[src/rtl/instruction_fetch_unit.sv]
// rtl/instruction_fetch_unit.sv - fetch stage: 16/32-bit instruction assembly, FIFO to decode, branch redirect
module instruction_fetch_unit #(
    parameter int ADDR_WIDTH  = 6,
    parameter int WORD_WIDTH  = 16,
    parameter int QUEUE_DEPTH = 2,
    parameter int RESET_PC    = 0
) (
    input  logic                    clock,
    input  logic                    reset,
    output logic [ADDR_WIDTH-1:0]   fetch_rd1_addr,
    output logic [ADDR_WIDTH-1:0]   fetch_rd2_addr,
    input  logic [WORD_WIDTH-1:0]   fetch_rd1_data,
    input  logic [WORD_WIDTH-1:0]   fetch_rd2_data,
    input  logic                    redirect_valid,
    input  logic [ADDR_WIDTH-1:0]   redirect_pc,
    output logic                    decode_valid,
    input  logic                    decode_ready,
    output logic [2*WORD_WIDTH-1:0] decode_instr,
    output logic                    decode_long,
    output logic [ADDR_WIDTH-1:0]   decode_pc,
    output logic [$clog2(QUEUE_DEPTH+1)-1:0] queue_count
);

    localparam int PW = $clog2(QUEUE_DEPTH);
    localparam int CW = $clog2(QUEUE_DEPTH + 1);

    logic [ADDR_WIDTH-1:0]   pc_q, pc_d;
    logic [CW-1:0]           count_q, count_d;
    logic [PW-1:0]           rd_ptr_q, rd_ptr_d;
    logic [PW-1:0]           wr_ptr_q, wr_ptr_d;

    logic [2*WORD_WIDTH-1:0] instr_q [QUEUE_DEPTH];
    logic                    long_q  [QUEUE_DEPTH];
    logic [ADDR_WIDTH-1:0]   epc_q   [QUEUE_DEPTH];

    logic                    fetch_long;
    logic [2*WORD_WIDTH-1:0] fetch_instr;
    logic                    pop;
    logic                    push;

    // Memory addresses and assembly of the instruction sitting at pc
    always_comb begin
        fetch_rd1_addr = pc_q;
        fetch_rd2_addr = pc_q + ADDR_WIDTH'(1);
        fetch_long     = fetch_rd1_data[WORD_WIDTH-1];
        fetch_instr    = fetch_long ? {fetch_rd2_data, fetch_rd1_data}
                                    : {{WORD_WIDTH{1'b0}}, fetch_rd1_data};
        pop            = decode_valid & decode_ready;
        // A full queue can still accept when the head leaves in the same cycle
        push           = ~redirect_valid & ((count_q < CW'(QUEUE_DEPTH)) | pop);
    end

    // Next-state for pc, occupancy and pointers; redirect flushes everything
    always_comb begin
        pc_d     = pc_q;
        count_d  = count_q;
        rd_ptr_d = rd_ptr_q;
        wr_ptr_d = wr_ptr_q;
        if (redirect_valid) begin
            pc_d     = redirect_pc;
            count_d  = '0;
            rd_ptr_d = '0;
            wr_ptr_d = '0;
        end else begin
            if (push) begin
                pc_d     = pc_q + (fetch_long ? ADDR_WIDTH'(2) : ADDR_WIDTH'(1));
                wr_ptr_d = wr_ptr_q + PW'(1);
            end
            if (pop) begin
                rd_ptr_d = rd_ptr_q + PW'(1);
            end
            if (push && !pop) begin
                count_d = count_q + CW'(1);
            end else if (pop && !push) begin
                count_d = count_q - CW'(1);
            end
        end
    end

    // Control state registers; reset dominates redirect, push and pop
    always_ff @(posedge clock) begin
        if (reset) begin
            pc_q     <= ADDR_WIDTH'(RESET_PC);
            count_q  <= '0;
            rd_ptr_q <= '0;
            wr_ptr_q <= '0;
        end else begin
            pc_q     <= pc_d;
            count_q  <= count_d;
            rd_ptr_q <= rd_ptr_d;
            wr_ptr_q <= wr_ptr_d;
        end
    end

    // Entry storage; contents are only meaningful while counted as occupied
    always_ff @(posedge clock) begin
        if (!reset && push) begin
            instr_q[wr_ptr_q] <= fetch_instr;
            long_q[wr_ptr_q]  <= fetch_long;
            epc_q[wr_ptr_q]   <= pc_q;
        end
    end

    // Head presentation, zeroed while the queue is empty
    always_comb begin
        decode_valid = (count_q != '0);
        queue_count  = count_q;
        decode_instr = '0;
        decode_long  = 1'b0;
        decode_pc    = '0;
        if (decode_valid) begin
            decode_instr = instr_q[rd_ptr_q];
            decode_long  = long_q[rd_ptr_q];
            decode_pc    = epc_q[rd_ptr_q];
        end
    end

endmodule
[config.mk]
export PLATFORM = asap7
export DESIGN_NAME = instruction_fetch_unit
export DESIGN_NICKNAME = d
export VERILOG_FILES = /design/src/rtl/instruction_fetch_unit.sv
export SDC_FILE = /design/constraint.sdc
export NUM_CORES = 1
export LEC_CHECK = 0
export ABC_AREA = 1
export BUFFER_PORTS_ARGS = -buffer_cell BUFx2_ASAP7_75t_R
export CORE_MARGIN = 0.75
export CORE_UTILIZATION = 61
export CORNER = WC
export DETAILED_ROUTE_END_ITERATION = 8
export GPL_TIMING_DRIVEN = 1
export PLACE_DENSITY = 0.84
export SYNTH_ARGS = -nofsm -noshare
export SYNTH_HDL_FRONTEND = slang
export SYNTH_SLANG_ARGS = --single-unit
[constraint.sdc]
# times in ps, capacitances in fF
create_clock -name clock -period 615 [get_ports clock]
set_input_delay 61.5 -clock clock [delete_from_list [all_inputs] [get_ports clock]]
set_output_delay 61.5 -clock clock [all_outputs]
set_load 10 [all_outputs]
# Yosys cells after proc, flatten, opt, wreduce, memory -nomap -nowiden
# Memory sizes are Yosys's and may differ from the RTL's. A register that Yosys moved wholly into a read port is not among the register bits.
# Cells that the tools add are included.
# totals
output_inout_bits,54
register_bits,10
wordCells,45
n_memories,3
in_bits,42
ram_bits,78
# op_classes
n_lt_le_gt_ge,1
reduce_logical,10
n_bitwise,4
n_addsub,6
muxes,17
# mem_list
name,depth,word_bits,rd,rd_clocked_by_memory_dff,wr,line_no,text
instr_q,2,32,1,1,1,32,logic [2*WORD_WIDTH-1:0] instr_q [QUEUE_DEPTH];
epc_q,2,6,1,1,1,34,logic [ADDR_WIDTH-1:0] epc_q [QUEUE_DEPTH];
long_q,2,1,1,1,1,33,logic long_q [QUEUE_DEPTH];
# op_table
op,count
2-to-1 mux 32 bit,2
2-to-1 mux 6 bit,3
2-to-1 mux 1 bit,9
adder 6 x 1 -> 6 bit (second input constant),1
adder 6 x 2 -> 6 bit,1
2-to-1 mux 2 bit,3
nonzero test 2 bit,3
logical AND 1 bit,3
logical NOT 1 bit,3
adder 1 bit (second input constant),2
adder 2 x 1 -> 2 bit (second input constant),1
AND 1 bit,2
< comparator 2 bit (second input constant),1
OR reduction 2 bit,1
subtractor 2 x 1 -> 2 bit (second input constant),1
inverter 1 bit,1
OR 1 bit,1

# Depth between registers and ports, before layout
# Gate-level depths: netlist of the first run.
# depth
ltp_word,8
mapped_depth,10
mapped_depth_nobuf,6

# Worst setup path before layout of the first run
# OpenSTA, ideal clock, no wires.
# synth_timing
kind,reg-to-output
startpoint,"register count_q[1], in the netlist queue_count[1]"
endpoint,output port decode_instr[22]
slack_ps,161.1
path_stages_with_launch,7
required_time_ps,553.5
n_path_buf,3
arrival_time_ps,392.4
cell_sequence,DFFHQNx1 -> AND2x2 -> INVx1 -> BUFx2 -> BUFx2 -> OA211x2 -> BUFx2
# synth_via
elab_chain_cells,2
# synth_lines
element,line_no,text
start: declaration,28,"logic [CW-1:0] count_q, count_d;"
start signal: assignment,89,count_q <= count_d;
nonzero test 2 bit,106,decode_valid = (count_q != '0);
net decode_valid,16,"output logic decode_valid,"
2-to-1 mux 32 bit,111,if (decode_valid) begin
end: declaration,18,"output logic [2*WORD_WIDTH-1:0] decode_instr,"
# The timed path passes the listed nets, and every way through them passes these cells.

# Worst setup path in the final report of the first run
# layout_timing
startpoint,"register count_q[1], in the netlist queue_count[1]"
endpoint,output port decode_instr[21]
# layout_via
elab_chain_cells,2
# layout_lines
element,line_no
nonzero test 2 bit,106
2-to-1 mux 32 bit,111
# Every way passes these cells.

==> flow_summary.ini, run 1 <==
[yosys]
synth_comb_area_leader = compound AO/OA/AOI/OAI gates
synth_compound_area_frac = 0.233
yosysMostFrequentCell = DFFHQNx1
avgSynthCellArea_um2 = 0.119
synth.top_cell.area_share = 0.387
synth.net_count = 593
async_reset_ff_frac = 0
synth_warnings = 1
synthSimpleGateAreaFrac = 0.214
synth.area.top_cells = DFFHQNx1, NAND2x1, OAI21x1
synth_area_leader_cell = DFFHQNx1
ys_seq_elements = 87
synth_seq_area_share = 0.387
syn-instance-count = 551
netlist_area_um2 = 65.6
ys_types = 26
synthTopCellsByCount = DFFHQNx1, INVx1, NAND2x1
synth_ff_type = DFFHQNx1
synth_fa_ha_area_frac = 0
synth_xor_area_frac = 0.0171

[setup_path]
path_cells = AND2x2 > INVx1 > BUFx2 > OA211x2 > BUFx2
crit_required_ps = 554
worstSetupPathType = reg2out
cp.arrival_ps = 515
cp_slowest_stage_delay_ps = 120
crit_path_max_fanout = 39
cp_common_cell = BUFx2
cp-start-kind = register
r2r_cells = 6
cp_slowest_cell = DFFHQNx1
endpoint_kind = primary output

[clock_network]
cts_sinks = 87
cts_resized = 0
clkTransAtPathRegs_ps = 61
cts_tree = built
postCtsSetupBuffers = 0
cts_buffers = 9
cts_max_level = 3
root_buffer = BUFx2
clock_latency_ps = 101
clockBufferDepth = 2

[drt]
vias = 4420
postRouteAntennaNets = 0
dr.pass1.iters = 4
drc_errors = 0
wl_mm = 1.06
m3_length_um = 512
drt_iter0_markers = 133
m2Wirelength_um = 412
wl_per_cell_um = 1.50
vias_per_cell = 6.24
wl_m4_um = 80

[sta]
skew_ps = 10.3
min_period_ps = 576
hold_viol_final = 0
fmax_mhz = 1730
timing.hold.ws_ps = 9.00
worst_slew_pin_slew_ps = 237
report.final.slew_viol_count = 0
relSlewSlack = 0.261
fin_ws_ps = 38.6
setup_viol = 0
fin_tns_setup_ps = 0
final.period_utilization = 0.937
rsz0062_at_grt = false

[die]
start_util = 0.620
rows = 38
fp.dieH_um = 11.9
die_w_um = 11.9
core_area_um2 = 106
dieArea_um2 = 141
io_pins = 96

[final_layout]
fin_area_um2 = 73.9
instances_no_fill = 708
final_nets = 669
drive_gt1_frac = 0.370
area_delta_synth_final_pct = 12.6
antenna_cells = 0

[outcome]
status = finished clean

[placement]
dpl.hpwl_um = 725
gp_congestion = 0.541
placed_cell_area_um2 = 69.5
dp_cells = 654
io_buffers = 95
dp_slack_ps = 153

[grt]
grt_max_degree = 77
grt_pass1_wl_mm = 1.74
grt_pass1_vias = 4216
gr-total-overflow = 0
grt_use_total = 0.0948

[power_and_ir_drop]
power.leakage_nw = 910
power.density_nw_per_um2 = 4840
vdd_drop_max_mv = 2.22

[worst_hold_path]
whs_path_depth = 4
hold_class = in2reg

[run]
max_cap_viol_count = 0
## report_power, final
| part | switching (W) | total, W | internal, W |
|---|---|---|---|
| clock | 0.0000424 | 0.0000733 | 0.0000309 |
| combinational | 0.0000602 | 0.000105 | 0.0000439 |
| sequential | 0.0000125 | 0.000180 | 0.000167 |
| total | 0.000115 | 0.000358 | 0.000242 |
## what timing repair did
item	CTS	global route
hold buffers	22	16
endpoints found under the setup margin	0	0
hold endpoints to repair	34	24
## final cells by class
class,count,area [um2]
Fill cell,564,32.0
Multi-Input combinational cell,306,30.5
Sequential cell,87,25.4
Timing Repair Buffer,140,10.5
Inverter,83,3.69
Tap cell,76,2.22
Clock buffer,15,1.49
Clock inverter,1,0.0729
## layout by cell type, fill, tap and decap left out
master	count
INVx1	81
OA21x2	7
OR3x1	3
DFFHQNx1	86
OAI21x1	41
INVx4	1
AND3x1	4
AND2x2	20
BUFx4f	3
NAND3x1	3
NOR2x2	1
OA211x2	38
AO22x1	1
AO21x1	43
OR2x2	1
INVx3	1
AOI21x1	9
AOI22x1	3
BUFx2	146
NAND2x2	1
INVx2	1
DFFHQNx3	1
NOR2x1	44
XOR2x2	7
BUFx6f	4
NAND2x1	80
BUFx10	2
## layer usage
layer | track usage | part of all wire
M7 | 0 | 0
M2 | 0.212 | 0.39
M6 | 0 | 0
M4 | 0.0276 | 0.075
M3 | 0.188 | 0.48
M5 | 0.0377 | 0.052
## state kept, by name, indices dropped and copies added (netlist names), named ones only
name            count
rd_ptr_q            1
queue_count         2
wr_ptr_q            1
instr_q            64
epc_q              12
fetch_rd1_addr      6
## per-stage QoR
| stage | total power, W | util |
|---|---|---|
| 2_1_floorplan | 0.000276 | - |
| 3_3_place_gp | 0.000285 | 0.657 |
| 3_5_place_dp | 0.000287 | 0.657 |
| 4_1_cts | 0.000358 | 0.687 |
| 5_1_grt | 0.000369 | 0.698 |
| 6_report | 0.000358 | 0.698 |
## worst paths after layout
check / from / end / slack (ps)
worst max-delay path: queue_count[1] / decode_instr[21] / 39
worst min register to register: fetch_rd1_addr[5] / epc_q[1][5] / 89
worst min-delay path: fetch_rd2_data[6] / instr_q[1][22] / 9
worst max register to register: queue_count[1] / instr_q[0][19] / 167
## critical path, delay by kind of cell (launching register included)
kind	cells	cell delay, ps
DFF	1	120
buffers and inverters	3	168
AOI/OAI and AO/OA	1	69
and+or+nand+nor	1	53
## cells by family after synthesis
| family | count (synthesis) |
|---|---|
| AOI/OAI and AO/OA | 142 |
| DFF | 87 |
| and+or+nand+nor | 157 |
| buffers and inverters | 158 |
| xor gates and xnor gates | 7 |
Note: power is estimated with default switching activity, not from simulation.
==> run 2: changes to the inputs <==
==> constraint.sdc (replaced) <==
# times in ps, capacitances in fF
create_clock -name clock -period 740 [get_ports clock]
set_input_delay 37 -clock clock [delete_from_list [all_inputs] [get_ports clock]]
set_output_delay 37 -clock clock [all_outputs]
set_load 10 [all_outputs]
==> run 2 against run 1 <==
Against the previous run: sequential cell count stayed put; combinational power down 16%; clock-buffer cell count fell by 2; non-clock buffer count up 24; sequential share of layout area down 0.58 points; critical path depth down 1; sequential power decreased by 17%; clock skew shrank 1.4 ps; core utilization rose by 1.2 points; wire length up 3.7%; global-route usage up 0.61 points; worst setup slack gained 95 ps.
==> flow_summary.ini, run 2 (same netlist as run 1, synthesis figures left out) <==
[sta]
timing.hold.ws_ps = 11.3
relSlewSlack = 0.278
skew_ps = 8.98
final.period_utilization = 0.819
worst_slew_pin_slew_ps = 231
rsz0062_at_grt = false
min_period_ps = 606
hold_viol_final = 0
report.final.slew_viol_count = 0
fin_tns_setup_ps = 0
setup_viol = 0
fmax_mhz = 1650

[clock_network]
clockBufferDepth = 2
cts_buffers = 9
clkTransAtPathRegs_ps = 58
clock_latency_ps = 97
postCtsSetupBuffers = 0
cts_max_level = 3
root_buffer = BUFx2
cts_tree = built
cts_sinks = 87

[outcome]
status = finished clean

[grt]
grt_max_degree = 51
grt_use_total = 0.101
use_m3 = 0.210
use_m4 = 0.0279
grt_pass1_vias = 4407
top_usage_layer = M2
grt_pass1_wl_mm = 1.85
grt_use_m2 = 0.216
gr-total-overflow = 0

[power_and_ir_drop]
power.leakage_nw = 920
p_sw_frac = 0.321
comb_power_share = 0.303
power.internal_w = 0.000198
p_total_w = 0.000292
vdd_drop_max_mv = 1.83
seqPwrFrac = 0.511
clock_power_share = 0.186
p_sw_w = 0.0000938
power.density_nw_per_um2 = 3890

[die]
die_w_um = 11.9
rows = 38
fp.dieH_um = 11.9
dieArea_um2 = 141
core_area_um2 = 106
start_util = 0.620
io_pins = 96

[setup_path]
cp_slowest_cell = DFFHQNx3
cp_slowest_stage_delay_ps = 192
endpoint_kind = primary output
cp-start-kind = register
crit_path_max_fanout = 45
path_buf_inv = 2
rrSetupSlack_ps = 240
worstSetupPathType = reg2out
crit_required_ps = 703
cp.arrival_ps = 569
path_cells = BUFx5 > NAND2x1 > OA211x2 > BUFx2
crit_family = flip-flops

[final_layout]
fill_cells = 561
final_nets = 693
antenna_cells = 0
fin_area_um2 = 75.1
layout_commonest_cell = BUFx2
area_delta_synth_final_pct = 14.5
final_cell_mix = BUFx2, DFFHQNx1, INVx1, NAND2x1, NOR2x1
largest-register = instr_q
drive_gt1_frac = 0.391
instances_no_fill = 729
largest_register_ffs = 64

[drt]
drt_iter0_markers = 83
postRouteAntennaNets = 0
wl_per_cell_um = 1.51
wl_mm = 1.10
vias_per_cell = 6.15
dr.pass1.iters = 4
wl_m4_um = 89
m3_length_um = 552
m2Wirelength_um = 406
drc_errors = 0
vias = 4482

[placement]
dpl.hpwl_um = 745
io_buffers = 95
gp_congestion = 0.538
dp_cells = 653
placed_cell_area_um2 = 69.3

[run]
max_cap_viol_count = 0

[worst_hold_path]
hold_class = in2reg
-- run 2: changes by cell type in the layout (fill, tap and decap cells not counted), sizes merged --
| cell | before | now |
|---|---|---|
| BUF | 155 | 177 |
| INV | 84 | 83 |
-- run 2: path summary, 6_finish.rpt --
kind	depth (start not counted)	end	startpoint
max	4	decode_instr[6]	register
max reg2reg	6	instr_q[0][8]	queue_count[1]
min reg2reg	1	epc_q[1][5]	fetch_rd1_addr[5]
min	2	instr_q[0][15]	fetch_rd1_data[15]
-- run 2: final cells by class --
cell class,count,area [um2],area share
tap,76,2.22,0.0295
timing repair buffer,164,12.1,0.161
inverter,83,3.69,0.0491
multi-input combinational,306,30.5,0.406
sequential,87,25.4,0.338
clock buffer,13,1.25,0.0167
-- run 2: metal layers --
layer  vias up  share of wire
M1        1889              -
M2        2296           0.37
M3         228           0.50
M4          69          0.081
M5           0          0.048
M6           0              0
M7           -              0
-- run 2: worst register-to-register path, stage delays in order (launching register included) --
cell	delay, ps
DFFHQNx1	118
OA21x2	78
NAND2x2	29
NOR2x2	85
BUFx3	114
NOR2x1	40
AO21x1	38
-- run 2: stage by stage --
stage	util	setup slack, ps
floorplan	-	311
global placement	0.655	263
detailed placement	0.655	249
CTS	0.710	139
global route	0.710	106
finish	0.710	134
-- run 2: power groups by stage --
stage / combinational, W / clock, W / sequential [W]
final: 0.0000886 / 0.0000543 / 0.000150
after detailed placement: 0.0000839 / 0 / 0.000154
after global placement: 0.0000827 / 0 / 0.000154
after floorplan: 0.0000770 / 0 / 0.000153
after CTS: 0.0000888 / 0.0000548 / 0.000150
after global routing: 0.0000931 / 0.0000582 / 0.000151
-- run 2: timing repair --
item | in CTS | in global routing
hold endpoints to repair | 67 | 0
setup endpoints to repair | 0 | 0
hold buffers | 63 | 0
gates resized for setup | 0 | 0
==> run 3: changes to the inputs <==
--- a/config.mk
+++ b/config.mk
@@ -8,11 +8,11 @@
 export ABC_AREA = 1
 export BUFFER_PORTS_ARGS = -buffer_cell BUFx2_ASAP7_75t_R
 export CORE_MARGIN = 0.75
-export CORE_UTILIZATION = 61
+export CORE_UTILIZATION = 51
 export CORNER = WC
 export DETAILED_ROUTE_END_ITERATION = 8
 export GPL_TIMING_DRIVEN = 1
-export PLACE_DENSITY = 0.84
+export PLACE_DENSITY = 0.75
 export SYNTH_ARGS = -nofsm -noshare
 export SYNTH_HDL_FRONTEND = slang
 export SYNTH_SLANG_ARGS = --single-unit
==> constraint.sdc (replaced) <==
# times in ps, capacitances in fF
create_clock -name clock -period 520 [get_ports clock]
set_input_delay 26 -clock clock [delete_from_list [all_inputs] [get_ports clock]]
set_output_delay 26 -clock clock [all_outputs]
set_load 10 [all_outputs]
==> run 3 against run 2 <==
Against the previous run: clock power up 60%; via count up 1.8%; sequential share of layout area down 0.49 points; total power up 46%; clock-buffer cell count up 2; first-iteration DRC count down 9.6%; non-clock buffer count up 5; worst setup slack worse by 110 ps; wire length up 4.7%.
==> flow_summary.ini, run 3 (same netlist as run 1, synthesis figures left out) <==
[outcome]
status = finished clean

[power_and_ir_drop]
p_total_w = 0.000427
vdd_drop_max_mv = 3.67
power.leakage_nw = 944
power.density_nw_per_um2 = 5600

[setup_path]
cp_slowest_cell = DFFHQNx1
cp_slowest_stage_delay_ps = 108
path_cells = AND2x2 > INVx1 > BUFx4 > OA211x2 > BUFx2
crit_path_max_fanout = 39
path_buf_inv = 3
crit_family = buffers and inverters
rrSetupSlack_ps = 82
cp.arrival_ps = 469
cp-start-kind = register
worstSetupPathType = reg2out
endpoint_kind = primary output
crit_required_ps = 494

[sta]
fin_tns_setup_ps = 0
min_period_ps = 495
fin_ws_ps = 25.0
hold_viol_final = 0
skew_ps = 5.84
worst_slew_pin_slew_ps = 261
fmax_mhz = 2020
rsz0062_at_grt = false
final.period_utilization = 0.952
report.final.slew_viol_count = 0
relSlewSlack = 0.184
setup_viol = 0

[die]
fp.dieH_um = 12.8
io_pins = 96
core_area_um2 = 125
die_w_um = 12.8
dieArea_um2 = 165
rows = 41
start_util = 0.525

[drt]
wl_m4_um = 95
m3_length_um = 546
postRouteAntennaNets = 0
drc_errors = 0
wl_mm = 1.15
drt_iter0_markers = 75
vias_per_cell = 6.15
wl_per_cell_um = 1.55
dr.pass1.iters = 2
vias = 4561
m2Wirelength_um = 468

[final_layout]
multi_input_area_um2 = 30.5
drive_gt1_frac = 0.397
antenna_cells = 0
final_nets = 698
layout_commonest_cell = BUFx2
final_cell_mix = BUFx2, DFFHQNx1, INVx1, NAND2x1, NOR2x1
regArea_um2 = 25.4
largest_register_ffs = 64
fill_cells = 692
largest-register = instr_q
area_delta_synth_final_pct = 16.2

[run]
max_cap_viol_count = 0

[grt]
grt_use_total = 0.0867
gr-total-overflow = 0
grt_pass1_vias = 4419
grt_max_degree = 45
grt_pass1_wl_mm = 1.86

[clock_network]
clock_latency_ps = 93
cts_buffers = 9
cts_tree = built
cts_sinks = 87
clkTransAtPathRegs_ps = 37
root_buffer = BUFx4
cts_max_level = 3
clockBufferDepth = 2

[placement]
dpl.hpwl_um = 761
dp_slack_ps = 86.7
io_buffers = 95
gp_congestion = 0.531

[worst_hold_path]
hold_class = in2reg
run 3: changes by cell type in the layout (fill, tap and decap cells not counted):
cell | previous run | this run
BUFx10 | 2 | 1
BUFx4 | 0 | 10
BUFx4f | 1 | 2
BUFx2 | 170 | 164
BUFx6f | 0 | 3
run 3: power breakdown:
| group | total, W | switching, W | internal, W | leakage (nW) |
|---|---|---|---|---|
| combinational | 0.000128 | 0.0000726 | 0.0000542 | 670 |
| sequential | 0.000213 | 0.0000144 | 0.000198 | 250 |
| clock | 0.0000868 | 0.0000475 | 0.0000392 | 24.8 |
| total | 0.000427 | 0.000135 | 0.000291 | 944 |
run 3: cell type report:
class | instances | share of cell area
Sequential cell | 87 | 0.333
Inverter | 83 | 0.0484
Timing Repair Buffer | 169 | 0.167
Multi-Input combinational cell | 306 | 0.400
Tap cell | 82 | 0.0314
Clock buffer | 15 | 0.0201
run 3: timing repair:
action | CTS | global route
setup buffers | 0 | 3
gates resized for setup | 0 | 1
endpoints found under the hold margin | 67 | 0
endpoints found under the setup margin | 0 | 11
hold buffers | 63 | 0
run 3: per-stage QoR:
| step | hold slack (ps) | instance area (um2) | cells | utilization |
|---|---|---|---|---|
| 2_1_floorplan | 32.8 | 65.6 | 551 | - |
| 3_3_place_gp | 62.4 | 69.8 | 661 | 0.559 |
| 3_5_place_dp | 62.8 | 69.8 | 661 | 0.559 |
| 4_1_cts | 7.45 | 76.0 | 739 | 0.608 |
| 5_1_grt | 7.06 | 76.2 | 742 | 0.610 |
| 6_report | 11.4 | 76.2 | 742 | 0.610 |
run 3: worst reg2reg max path: cells and delay by family, from the launching register on:
| family | cells | stage delay, ps |
|---|---|---|
| DFF | 1 | 108 |
| and+or+nand+nor | 2 | 103 |
| buffers and inverters | 2 | 141 |
| AOI/OAI and AO/OA | 2 | 58 |
run 3: path summary, 6_finish.rpt:
path	startpoint	end	cells past startpoint
worst min register to register	fetch_rd1_addr[2]	epc_q[1][2]	1
worst max register to register	queue_count[1]	instr_q[1][28]	6
worst max-delay path	queue_count[1]	decode_instr[15]	5
worst min-delay path	fetch_rd1_data[10]	instr_q[1][10]	5
run 3: metal layers:
| metal | vias up | global-route usage | part of all wire |
|---|---|---|---|
| M4 | 63 | 0.0255 | 0.082 |
| M2 | 2377 | 0.194 | 0.41 |
| M7 | - | 0 | 0 |
| M3 | 218 | 0.172 | 0.47 |
| M6 | 0 | 0 | 0 |
| M1 | 1901 | - | - |
| M5 | 2 | 0.0330 | 0.037 |
